==> src/rtl/clk_mon_pkg.sv <==
// clk_mon_pkg: shared state type and default constants for the tick monitor
package clk_mon_pkg;
   typedef enum logic [1:0] {
      ST_IDLE    = 2'd0,
      ST_ACQUIRE = 2'd1,
      ST_LOCKED  = 2'd2
   } state_t;
   localparam int SYS_CLK_HZ  = 50000000;
   localparam int DEFAULT_TOL = 2;
endpackage

==> src/rtl/sync_edge_detect.sv <==
// sync_edge_detect: synchronizes an async level into clk and emits registered rise/fall pulses
module sync_edge_detect #(
   parameter int SYNC_STAGES = 2
) (
   input  logic i_clk,
   input  logic i_reset,
   input  logic i_async,
   output logic o_rise_now,
   output logic o_rise_pulse,
   output logic o_fall_pulse
);
   logic [SYNC_STAGES-1:0] r_sync;
   logic                   r_prev;
   logic                   w_s;
   logic                   w_fall;
   assign w_s        = r_sync[SYNC_STAGES-1];
   assign o_rise_now = w_s & ~r_prev;
   assign w_fall     = ~w_s & r_prev;
   // shift the input through the synchronizer, keep the previous level and register the edge pulses
   always_ff @(posedge i_clk) begin
      if (i_reset) begin
         r_sync       <= '0;
         r_prev       <= 1'b0;
         o_rise_pulse <= 1'b0;
         o_fall_pulse <= 1'b0;
      end else begin
         r_sync       <= {r_sync[SYNC_STAGES-2:0], i_async};
         r_prev       <= w_s;
         o_rise_pulse <= o_rise_now;
         o_fall_pulse <= w_fall;
      end
   end
endmodule

==> src/rtl/clk_tick_monitor.sv <==
// clk_tick_monitor: edge enables, rise-to-rise period measurement and lock/timeout tracking of a slow clock
module clk_tick_monitor
   import clk_mon_pkg::*;
#(
   parameter int SYNC_STAGES = 2,
   parameter int CNT_W       = 32,
   parameter int MAX_PERIOD  = 50000000,
   parameter int LOCK_COUNT  = 4,
   parameter int TOL         = DEFAULT_TOL
) (
   input  logic             i_clk,
   input  logic             i_reset,
   input  logic             i_slow_in,
   output logic             o_rise_pulse,
   output logic             o_fall_pulse,
   output logic [CNT_W-1:0] o_period_out,
   output logic             o_period_valid,
   output logic             o_locked,
   output logic             o_timeout
);
   localparam int MW = $clog2(LOCK_COUNT + 1);
   localparam logic [CNT_W-1:0] LP_MAX  = CNT_W'(MAX_PERIOD);
   localparam logic [CNT_W-1:0] LP_LAST = CNT_W'(MAX_PERIOD - 1);
   state_t           r_state;
   logic [CNT_W-1:0] r_cnt;
   logic [CNT_W-1:0] r_ref;
   logic             r_ref_valid;
   logic [MW-1:0]    r_match;
   logic             w_rise;
   logic [CNT_W-1:0] w_meas;
   logic [CNT_W:0]   w_meas_x;
   logic [CNT_W:0]   w_ref_x;
   logic [CNT_W:0]   w_diff;
   logic             w_in_tol;
   logic [MW-1:0]    w_match_inc;
   logic             w_tmo;
   sync_edge_detect #(.SYNC_STAGES(SYNC_STAGES)) u_sync (
      .i_clk        (i_clk),
      .i_reset      (i_reset),
      .i_async      (i_slow_in),
      .o_rise_now   (w_rise),
      .o_rise_pulse (o_rise_pulse),
      .o_fall_pulse (o_fall_pulse)
   );
   // measured period and its absolute distance from the reference, via compare-then-subtract
   always_comb begin
      w_meas      = r_cnt + CNT_W'(1);
      w_meas_x    = {1'b0, w_meas};
      w_ref_x     = {1'b0, r_ref};
      w_diff      = (w_meas_x >= w_ref_x) ? w_meas_x - w_ref_x : w_ref_x - w_meas_x;
      w_in_tol    = w_diff <= (CNT_W+1)'(TOL);
      w_match_inc = r_match + MW'(1);
      w_tmo       = (r_cnt == LP_LAST) && !w_rise;
   end
   // period counter, acquire/lock state machine and registered status outputs
   always_ff @(posedge i_clk) begin
      if (i_reset) begin
         r_state        <= ST_IDLE;
         r_cnt          <= '0;
         r_ref          <= '0;
         r_ref_valid    <= 1'b0;
         r_match        <= '0;
         o_period_out   <= '0;
         o_period_valid <= 1'b0;
         o_locked       <= 1'b0;
         o_timeout      <= 1'b0;
      end else begin
         o_period_valid <= 1'b0;
         o_timeout      <= 1'b0;
         r_cnt          <= w_rise ? '0 : (r_cnt == LP_MAX) ? r_cnt : r_cnt + CNT_W'(1);
         if (w_rise) begin
            if (r_state != ST_IDLE) begin
               o_period_out   <= w_meas;
               o_period_valid <= 1'b1;
            end
            case (r_state)
               ST_IDLE: begin
                  r_state     <= ST_ACQUIRE;
                  r_ref_valid <= 1'b0;
                  r_match     <= '0;
               end
               ST_ACQUIRE: begin
                  if (!r_ref_valid) begin
                     r_ref       <= w_meas;
                     r_ref_valid <= 1'b1;
                     r_match     <= '0;
                  end else if (w_in_tol) begin
                     r_match <= w_match_inc;
                     if (w_match_inc == MW'(LOCK_COUNT)) begin
                        r_state  <= ST_LOCKED;
                        o_locked <= 1'b1;
                     end
                  end else begin
                     r_ref   <= w_meas;
                     r_match <= '0;
                  end
               end
               ST_LOCKED: begin
                  if (!w_in_tol) begin
                     r_state     <= ST_ACQUIRE;
                     r_ref       <= w_meas;
                     r_ref_valid <= 1'b1;
                     r_match     <= '0;
                     o_locked    <= 1'b0;
                  end
               end
               default: r_state <= ST_IDLE;
            endcase
         end else if (w_tmo) begin
            o_timeout   <= 1'b1;
            r_state     <= ST_IDLE;
            o_locked    <= 1'b0;
            r_ref_valid <= 1'b0;
         end
      end
   end
endmodule

==> config.mk <==
export PLATFORM = ihp-sg13g2
export DESIGN_NAME = clk_tick_monitor
export DESIGN_NICKNAME = d
export VERILOG_FILES = /design/src/rtl/clk_mon_pkg.sv /design/src/rtl/sync_edge_detect.sv /design/src/rtl/clk_tick_monitor.sv
export SDC_FILE = /design/constraint.sdc
export NUM_CORES = 1
export LEC_CHECK = 0
export BUFFER_PORTS_ARGS = -buffer_cell sg13g2_buf_1
export CAP_MARGIN = 5
export CORE_MARGIN = 20
export CORE_UTILIZATION = 60
export CTS_BUF_LIST = sg13g2_buf_8
export CTS_CLUSTER_SIZE = 6
export DETAILED_ROUTE_END_ITERATION = 7
export PLACE_DENSITY = 0.8
export SLEW_MARGIN = 40
export SYNTH_ARGS = -nofsm -noshare
export SYNTH_HDL_FRONTEND = slang
export SYNTH_SLANG_ARGS = --single-unit
==> constraint.sdc <==
create_clock -name i_clk -period 4 [get_ports i_clk]
set_clock_uncertainty 0.1 [all_clocks]
set_input_delay 0.8 -clock i_clk [delete_from_list [all_inputs] [get_ports i_clk]]
set_output_delay 0.8 -clock i_clk [all_outputs]
set_load 0.005 [all_outputs]
==> metrics, run 1 <==
outcome finished, violations left; failing checks fanout limit; aggregate negative setup slack 0 ns; Clk network pwr share 27.1%; setup ws final 0.162 ns; Max Cap Viol 0; CP max stage delay 0.26 ns; yosys warns 1; Port Buffers 39; Avg Cell Area, Syn 12.5 sq um; vias in the first global route 11300; post-synthesis cell area 0.0209 sq mm; Worst EP arrival 3.85 ns; worst skew pair latency 0.25 ns; Metal2 WL 22.7 mm; # diodes 0; first-pass GRT wire length 74.2 mm; first-pass iteration count of the detailed router 8; Lkg Pwr 815 nW; Net Switching 349 uW; Seq cells post-synth 110; post-DR vias/cell 6.81; Core Footprint 0.0338 sq mm; Buffers & Inverters on Critical Path 8; PnR Total Power 2.19 mW; synth unique cells 37; clk root buf buf_8; wire length per cell 26.4 um; I/O Pins 40; Hold Crit Start u_sync.r_sync[0]; routability cong. 0.554; total track usage 12.2%; reg2reg setup slack 0.16 ns; register share of total power 68.5%; Clock transition at path regs 0.04 ns; sw frac 16.0%; hold path endpoint u_sync.r_sync[1]; layout cell share with drive strength beyond 1 6.52%; WL Metal4 4.78 mm; cells after synthesis 1665; largest net degree at the start of global routing 17; final worst-path cycle share 95.9%; endpoints failing setup 0; maximum clock path buffer count 2; post-synth top area cell dfrbpq_1; CP required 4.01 ns; max-fanout violation count 1; fmax 261 MHz; post-synthesis sequential area ratio 25.8%; TritonCTS Buffers 17; Die ar. 0.0513 sq mm; top post-synthesis cells by area dfrbpq_1 26%, nor2_1 7.4%, xnor2_1 5.8%; Final min period 3.84 ns; # DRC 0; nets 1858; CTS sink cnt 110; power density over cell area 98.8 mW/mm^2; worst-margin pin slew 0.487 ns; fillcell total 1818; Cell Int Power 1.84 mW; via count 12600; WL Metal3 21.1 mm; crit path launch type flop; Slew Limit Fails 0; Rel. slew slack 80.6%; cells on worst reg2reg path 25; worst r2r src r_cnt[1]; worst hold path depth 1; CP top delay family compound AO/OA/AOI/OAI gates; Antenna Nets Post-Route 0; Post-synth top flop dfrbpq_1; Site Rows 48; CP Max Fanout 8; Hold Violations, Final 0; detailed-route wire length 48.9 mm; CTS tree done; peak supply drop 2400 uV; power share of the combinational group 4.4%; hold slack final 0.162 ns; Initial Utilization 61.7%; pre-CTS setup slack -0.0971 ns; H-tree depth 4; chip height 226 um; crit path max-delay cell type a221oi_1; critical path class flop to flop; RR Endpoint r_ref[6]; Initial DRC Count 1277; Hold WC Path Type flop to flop; area grow syn2layout 6.12%; Yosys top cell area share 25.8%; crit end category flop; total congestion overflow 0; hpwl dp 38.8 mm; Die Wd 226 um; Tapcell Cnt 0; number of antenna violations at the first check in global routing 0
==> power groups by stage <==
stage / registers [mW] / clock network (mW) / logic, mW
2_1_floorplan: 1.51 / 0 / 0.0760
3_3_place_gp: 1.51 / 0 / 0.0891
3_5_place_dp: 1.51 / 0 / 0.0900
4_1_cts: 1.50 / 0.601 / 0.0921
5_1_grt: 1.50 / 0.645 / 0.108
6_report: 1.50 / 0.592 / 0.0970
==> worst max-delay path by stage <==
stage	from	endpoint	slack, ns	depth (start not counted)
2_1_floorplan	r_cnt[3]	r_ref[5]	0.66	28
3_3_place_gp	r_cnt[9]	r_ref[26]	0.003	23
3_5_place_dp	r_cnt[3]	r_ref[25]	-0.1	23
4_1_cts	r_cnt[3]	r_ref[25]	0.006	22
5_1_grt	r_cnt[1]	r_ref[6]	-0.04	22
6_report	r_cnt[1]	r_ref[6]	0.16	25
==> sequential cells by signal (all words and copies together), names as in the netlist <==
register             count
r_ref_valid              1
u_sync.r_sync            2
r_cnt                   32
u_sync.o_fall_pulse      1
o_timeout                1
r_match                  3
o_locked                 1
o_period_valid           1
o_period_out            32
r_state                  2
u_sync.o_rise_pulse      1
u_sync.r_prev            1
r_ref                   32
==> cells in the mapped netlist (all sizes together), types with 7 or more instances <==
master    n
nor2    221
buf     212
a21oi   139
nand2   128
o21ai   121
dfrbpq  110
xnor2    84
inv      75
nor3     69
nand2b   62
a221oi   50
nand3    42
nand4    42
mux2     38
nor2b    38
nor4     38
and2     29
a21o     28
or2      28
a22oi    26
xor2     25
and4     19
nand3b   13
and3     10
or4      10
or3       7
==> cells in the final DEF, fill, tap and decap left out, types with 10 or more instances in the layout <==
master and count:
nand2b_1 62, a21oi_1 125, or2_1 28, tiehi 110, o21ai_1 121, buf_2 30
nand2_1 123, a221oi_1 50, a22oi_1 26, or4_1 10, buf_4 11, a21oi_2 14
inv_1 75, dfrbpq_1 107, mux2_1 37, and4_1 18, and3_1 10, nor2_1 209
a21o_1 24, nor3_1 64, buf_1 231, nand3_1 42, xor2_1 25, nor4_1 25
nand3b_1 13, nor2b_1 37, xnor2_1 84, nor4_2 13, buf_8 19, nand4_1 42
nor2_2 12, and2_1 29
==> routing by layer <==
layer   share of wire, %  GRT usage (%)
Metal2                46           30.4
Metal3                43           19.4
Metal4               9.8          0.394
Metal5              0.48              0
==> per-stage QoR <==
| step | instance area (sq um) | instances | util, % |
|---|---|---|---|
| after detailed placement | 21000 | 1770 | 62.1 |
| after floorplan | 21600 | 1774 | - |
| after CTS | 21400 | 1793 | 63.5 |
| after global placement | 21000 | 1770 | 62.1 |
| after global routing | 22100 | 1855 | 65.5 |
| final | 22100 | 1855 | 65.5 |
==> repair_timing <==
| item | CTS | global route |
|---|---|---|
| setup buffers | 4 | 62 |
| setup endpoints to repair | 33 | 39 |
| gates resized for setup | 3 | 48 |
| endpoints found under the hold margin | 0 | 0 |
| hold buffers | 0 | 0 |
| pin swaps | 5 | 58 |
==> logic make-up (layout without fill, tap and decap cells) <==
logic type | after synthesis | after routing | share of synthesized area (%)
buf+inv | 287 | 368 | 12.7
simple gates | 756 | 756 | 32.4
xor+xnor | 109 | 109 | 7.59
other cells | 1 | 110 | 0.0348
flops | 110 | 110 | 25.8
compound gates | 364 | 364 | 18.1
mux | 38 | 38 | 3.31
==> layout make-up <==
type                    count  area (sq um)  share of cell area (%)
multi-input cells        1267         13000                    58.6
flip-flops and latches    110          5390                    24.4
repair buffers            274          2160                    9.74
tie cells                 110           798                    3.61
inverters                  75           412                    1.86
clock buffers              17           401                    1.81
clock inverters             2          10.9                  0.0492
(Power assumes the default switching activity.)
==> run 2, diff against run 1 <==
CTS_BUF_LIST = not set   (was sg13g2_buf_8)
SYNTH_HIERARCHICAL = 1   (was not set)
==> run 2 against run 1 <==
  * The flow finishes with violations (fanout limit, setup timing)
  * Core utilization is 2.4 points higher
  * Sequential share of layout area fell by 3.3 points
  * Via count up 20%
  * Maximum frequency shrank 6.9%
  * Critical endpoint is now r_ref[29]
  * Largest cell class unchanged
==> metrics, run 2 <==
Yosys top cell area share 23.3% (was 25.8%); CTS tree done (unchanged); clk root buf buf_8 (unchanged); commonest non-fill, non-tap cells in the layout 336 x buf_1, 236 x nor2_1, 154 x o21ai_1 (was 231 x buf_1, 209 x nor2_1, 125 x a21oi_1); WL Metal4 7.22 mm (was 4.78 mm); Slew Limit Fails 0 (unchanged); worst hold path depth 1 (unchanged); Core Footprint 0.0378 sq mm (was 0.0338 sq mm); WL Metal3 25.5 mm (was 21.1 mm); vias in the first global route 13700 (was 11300); cells on worst reg2reg path 30 (was 25); worst r2r src r_cnt[9] (was r_cnt[1]); critical path class flop to flop (unchanged); first-pass GRT wire length 89.6 mm (was 74.2 mm); I/O Pins 40 (unchanged); fillcell total 1953 (was 1818); pre-CTS setup slack -0.263 ns (was -0.0971 ns); top-count cell post-synth nor2_1 (unchanged); post-synthesis sequential area ratio 23.3% (was 25.8%); post-synth top area cell dfrbpq_1 (unchanged); PnR Total Power 2.56 mW (was 2.19 mW); top post-synthesis cells by area dfrbpq_1 23%, nor2_1 7.6%, a21oi_1 6.1% (was dfrbpq_1 26%, nor2_1 7.4%, xnor2_1 5.8%); final worst-path cycle share 103% (was 95.9%); CTS sink cnt 110 (unchanged); post-DR vias/cell 6.94 (was 6.81); Worst path most repeated cell buf_2; # DRC 0 (unchanged); Initial DRC Count 1400 (was 1277); peak supply drop 8870 uV (was 2400 uV); area grow syn2layout 10.6% (was 6.12%); worst-margin pin slew 0.544 ns (was 0.487 ns); H-tree depth 4 (unchanged); RR Endpoint r_ref[29] (was r_ref[6]); TritonCTS Buffers 17 (unchanged); Site Rows 51 (was 48); Die Wd 236 um (was 226 um); worst skew pair latency 0.32 ns (was 0.25 ns); Max Cap Viol 0 (unchanged); reg2reg setup slack -0.12 ns (was 0.16 ns); CP max stage delay 0.20 ns (was 0.26 ns); detailed-route wire length 59.0 mm (was 48.9 mm); Port Buffers 39 (unchanged); Seq cells post-synth 110 (unchanged); outcome finished, violations left (unchanged); routability cong. 0.580 (was 0.554); chip height 236 um (was 226 um); Net Switching 422 uW (was 349 uW); Antenna Nets Post-Route 0 (unchanged); power density over cell area 99.9 mW/mm^2 (was 98.8 mW/mm^2); setup ws final -0.122 ns (was 0.162 ns); Top Registers o_period_out x32, r_cnt x32, r_ref x32 (unchanged); number of antenna violations at the first check in global routing 0 (unchanged); hold slack final 0.162 ns (about the same); # diodes 0 (unchanged); Post-synth top flop dfrbpq_1 (unchanged); CP Max Fanout 8 (unchanged); Rel. slew slack 78.3% (was 80.6%); RSZ-0062 raised after global routing true; Final min period 4.12 ns (was 3.84 ns); Clk network pwr share 36.9% (was 27.1%); crit end category flop (unchanged); Hold Violations, Final 0 (unchanged); hold path endpoint u_sync/o_fall_pulse (was u_sync.r_sync[1]); largest net degree at the start of global routing 17 (unchanged); yosys warns 4 (was 1); Die ar. 0.0559 sq mm (was 0.0513 sq mm); Tapcell Cnt 0 (unchanged); Worst EP arrival 4.21 ns (was 3.85 ns); failing checks fanout limit, setup timing (was fanout limit); Clock transition at path regs 0.03 ns (was 0.04 ns); post-synthesis cell area 0.0232 sq mm (was 0.0209 sq mm); sw frac 16.5% (was 16.0%); total track usage 13.6% (was 12.2%); Cell Int Power 2.14 mW (was 1.84 mW); Hold Crit Start u_sync/r_sync[1] (was u_sync.r_sync[0]); fmax 243 MHz (was 261 MHz); wire length per cell 27.1 um (was 26.4 um); Cells after DPL 2073 (was 1770); crit path launch type flop (unchanged); layout cell share with drive strength beyond 1 6.84% (was 6.52%); CP required 4.09 ns (was 4.01 ns); cells after synthesis 1895 (was 1665); nets 2182 (was 1858); Hold WC Path Type flop to flop (unchanged); fin cells 2179 (was 1855); most common library cell in the layout ignoring fill and taps buf_1 (unchanged); endpoints failing setup 35 (was 0); total congestion overflow 0 (unchanged); maximum clock path buffer count 2 (unchanged); crit path max-delay cell type a221oi_1 (unchanged); max-fanout violation count 1 (unchanged); list of most frequent post-synthesis cells 243 x nor2_1, 156 x a21oi_1, 154 x o21ai_1, 142 x buf_1, 134 x nand2_1 (was 214 x nor2_1, 129 x a21oi_1, 125 x nand2_1, 121 x o21ai_1, 112 x buf_1); register share of total power 58.5% (was 68.5%); synth unique cells 38 (was 37); via count 15100 (was 12600); Initial Utilization 61.3% (was 61.7%); first-pass iteration count of the detailed router 5 (was 8); Lkg Pwr 891 nW (was 815 nW); power share of the combinational group 4.7% (was 4.4%); Top Metal Used Metal5 (unchanged); Metal2 WL 26.1 mm (was 22.7 mm); hpwl dp 45.4 mm (was 38.8 mm); Avg Cell Area, Syn 12.2 sq um (was 12.5 sq um)
[run 2: changes by cell type after synthesis, moves of 27 or more]
| cell | previous run | this run |
|---|---|---|
| nand3_1 | 42 | 80 |
| o21ai_1 | 121 | 154 |
| nor2_1 | 214 | 243 |
| a21oi_1 | 129 | 156 |
| and2_1 | 29 | 58 |
| buf_1 | 112 | 142 |
[run 2: worst max-delay path: cells and delay by family (launching register included)]
kind	cells	cell delay, ns
muxes	1	0.17
xor gates and xnor gates	1	0.12
and+or+nand+nor	10	1.30
AOI/OAI and AO/OA	6	0.71
DFF	1	0.19
buffers and inverters	12	1.38
[run 2: how the worst max path moves through the flow]
stage	endpoint	start	slack [ns]	depth (start not counted)
floorplan	r_ref[22]	r_cnt[14]	0.32	29
global placement	r_ref[18]	r_cnt[0]	-0.14	26
detailed placement	r_ref[14]	r_cnt[0]	-0.26	26
CTS	r_ref[29]	r_cnt[7]	0.002	27
global route	r_ref[14]	r_cnt[0]	-0.35	25
finish	r_ref[29]	r_cnt[9]	-0.12	30
[run 2: layout make-up]
| type | count | area [sq um] | share of cell area (%) |
|---|---|---|---|
| clock buffers | 17 | 749 | 2.92 |
| clock inverters | 2 | 10.9 | 0.0425 |
| inverters | 76 | 414 | 1.61 |
| multi-input cells | 1459 | 14900 | 58.2 |
| flip-flops and latches | 110 | 5410 | 21.1 |
| tie cells | 110 | 798 | 3.12 |
| repair buffers | 405 | 3340 | 13.0 |
[run 2: power groups by stage]
stage	logic, mW	clock network [mW]	registers (mW)
after floorplan	0.0915	0	1.51
after global placement	0.107	0	1.51
after detailed placement	0.109	0	1.51
after CTS	0.111	0.952	1.50
after global routing	0.132	1.00	1.50
final	0.119	0.944	1.50
[run 2: logic make-up after synthesis]
kind of cell    Yosys count  synth area share, %
flops                   110                 23.3
compound gates          443                 19.6
mux                      54                 4.23
buf+inv                 324                 13.0
xor+xnor                102                 6.39
other cells               2               0.0627
simple gates            860                 33.4
[run 2: metal layers]
layer	GRT usage (%)	up-vias
Metal1	-	7065
Metal5	0	-
Metal3	21.5	1247
Metal4	1.35	58
Metal2	32.7	6762
[run 2: per-stage QoR]
step / utilization, % / instance area (sq um) / setup TNS [ns]
finish: 67.9 / 25600 / -2.51
global route: 67.9 / 25600 / -10.85
CTS: 66.0 / 24900 / 0
detailed placement: 63.1 / 23800 / -8.11
global placement: 63.1 / 23800 / -3.86
floorplan: - / 23900 / 0
[run 2: what timing repair did]
item | in CTS | in global routing
pin swaps | 17 | 48
setup buffers | 36 | 52
setup endpoints to repair | 39 | 39
resized for setup | 17 | 64
hold buffers | 0 | 0
==> run 3, diff against run 2 <==
PLACE_DENSITY = not set   (was 0.8)
PLACE_DENSITY_LB_ADDON = 0.08   (was not set)
==> run 3 against run 2 <==
  * The run still ends with fanout limit, setup timing unresolved
  * Largest cell class unchanged
  * Combinational power hardly changed
  * Critical endpoint is now r_ref[31]
  * Non-clock buffer count is 19 higher
  * Global-route usage hardly changed
  * Via count is 2.1% lower
  * Sequential power hardly changed
  * Power is 0.77% higher
==> metrics, run 3 (same netlist as run 2, synthesis figures left out) <==
wire length per cell 27.0 um (was 27.1 um); GR peak layer Metal2 (unchanged); number of antenna violations at the first check in global routing 0 (unchanged); fin util 68.8% (was 67.9%); via count 14800 (was 15100); placed cell areas 0.0238 sq mm (about the same); I/O Pins 40 (unchanged); Worst path most repeated cell buf_1 (was buf_2); worst skew pair latency 0.31 ns (was 0.32 ns); Finished Cell Area 0.0260 sq mm (was 0.0256 sq mm); most common library cell in the layout ignoring fill and taps buf_1 (unchanged); outcome finished, violations left (unchanged); Die Wd 236 um (unchanged); # DRC 0 (unchanged); layout cell share with drive strength beyond 1 8.51% (was 6.84%); CTS Hold Bufs 0 (unchanged); clk root buf buf_8 (unchanged); Metal4 Usage GRT 0.708% (was 1.35%); max-fanout violation count 1 (unchanged); routability cong. 0.563 (was 0.580); Port Buffers 39 (unchanged); Initial Utilization 61.3% (unchanged); critical path class flop to flop (unchanged); CTS tree done (unchanged); peak supply drop 6430 uV (was 8870 uV); crit path launch type flop (unchanged); area grow syn2layout 12.1% (was 10.6%); Metal2 Use GR 33.1% (was 32.7%); Core Footprint 0.0378 sq mm (unchanged); vias in the first global route 13400 (was 13700); # diodes 0 (unchanged); worst r2r src r_cnt[19] (was r_cnt[9]); final worst-path cycle share 103% (about the same); CTS sink cnt 110 (unchanged); Initial DRC Count 1161 (was 1400); maximum clock path buffer count 2 (unchanged); nets 2201 (was 2182); Final min period 4.10 ns (was 4.12 ns); crit path max-delay cell type buf_1 (was a221oi_1); Clock transition at path regs 0.03 ns (about the same); first-pass GRT wire length 89.2 mm (was 89.6 mm); CP max stage delay 0.22 ns (was 0.20 ns); Die ar. 0.0559 sq mm (unchanged); PnR Total Power 2.58 mW (was 2.56 mW); Hold Crit Start u_sync/r_sync[0] (was u_sync/r_sync[1]); crit end category flop (unchanged); Rel. slew slack 76.1% (was 78.3%); RR Endpoint r_ref[31] (was r_ref[29]); H-tree depth 4 (unchanged); Worst EP arrival 4.19 ns (was 4.21 ns); Hold Violations, Final 0 (unchanged); Max Cap Viol 0 (unchanged); total congestion overflow 0 (unchanged); fin cells 2198 (was 2179); Hold WC Path Type flop to flop (unchanged); setup ws final -0.100 ns (was -0.122 ns); Cells after DPL 2074 (was 2073); TritonCTS Buffers 17 (unchanged); largest net degree at the start of global routing 17 (unchanged); fmax 244 MHz (was 243 MHz); reg2reg setup slack -0.10 ns (was -0.12 ns); first-pass iteration count of the detailed router 5 (unchanged); commonest non-fill, non-tap cells in the layout 338 x buf_1, 229 x nor2_1, 154 x o21ai_1 (was 336 x buf_1, 236 x nor2_1, 154 x o21ai_1); power density over cell area 99.4 mW/mm^2 (was 99.9 mW/mm^2); post-DR vias/cell 6.74 (was 6.94); failing checks fanout limit, setup timing (unchanged); chip height 236 um (unchanged); Slew Limit Fails 0 (unchanged); Site Rows 51 (unchanged); CP required 4.09 ns (about the same); Antenna Nets Post-Route 0 (unchanged); Lkg Pwr 851 nW (was 891 nW); endpoints failing setup 31 (was 35); Top Registers o_period_out x32, r_cnt x32, r_ref x32 (unchanged); RSZ-0062 raised after global routing true (unchanged); CP Max Fanout 8 (unchanged); Tapcell Cnt 0 (unchanged); routing usage on Metal3 21.7% (was 21.5%); detailed-route wire length 59.2 mm (was 59.0 mm); cells on worst reg2reg path 27 (was 30); worst hold path depth 1 (unchanged); total track usage 13.6% (about the same); pre-CTS setup slack -0.269 ns (was -0.263 ns); hpwl dp 46.7 mm (was 45.4 mm); worst-margin pin slew 0.599 ns (was 0.544 ns); hold path endpoint u_sync/r_sync[1] (was u_sync/o_fall_pulse)
run 3: changes by cell type in the layout (fill, tap and decap cells not counted), sizes merged:
cell  previous run  this run
buf            422       441
run 3: critical path: cells and delay by family (launching register included):
kind                   cells  cell delay [ns]
flip-flops                 1             0.21
buffers and inverters      8             1.08
AO/OA/AOI/OAI              4             0.50
AND/OR/NAND/NOR           11             1.50
XOR/XNOR                   1             0.11
multiplexers               3             0.48
run 3: stage by stage:
stage          hold WS [ns]  TNS [ns]
2_1_floorplan         0.142         0
3_3_place_gp          0.150     -4.25
3_5_place_dp          0.155     -7.83
4_1_cts               0.165         0
5_1_grt               0.161     -9.11
6_report              0.163     -1.58
run 3: per-layer routing:
layer	share of wire, %	up-vias	routed length [um]
Metal3	44	885	26100
Metal5	0.53	-	313
Metal1	-	7090	-
Metal2	46	6798	27300
Metal4	9.3	38	5510
run 3: how the worst max path moves through the flow:
stage | startpoint | endpoint | cells past startpoint | slack [ns]
floorplan | r_cnt[14] | r_ref[22] | 29 | 0.32
global placement | r_cnt[15] | r_ref[31] | 25 | -0.16
detailed placement | r_cnt[15] | r_ref[13] | 25 | -0.27
finish | r_cnt[19] | r_ref[31] | 27 | -0.10
CTS | r_cnt[3] | r_ref[13] | 27 | 0.004
global route | r_cnt[17] | r_ref[21] | 28 | -0.31
run 3: area by class of cell:
type / instances / area (sq um)
inverters: 76 / 415
multi-input cells: 1459 / 15000
flip-flops and latches: 110 / 5410
clock inverters: 2 / 10.9
clock buffers: 17 / 749
fillers: 2054 / 11800
tie cells: 110 / 798
repair buffers: 424 / 3610
run 3: power breakdown:
part	internal, mW	total, mW	switching [mW]
clock	0.602	0.965	0.363
sequential	1.49	1.50	0.00244
combinational	0.0409	0.118	0.0769
total	2.14	2.58	0.442
run 3: what timing repair did:
action	CTS	global route
gates resized for setup	21	100
setup endpoints to repair	39	39
setup buffers	22	85
endpoints found under the hold margin	0	0
pin swaps	18	72
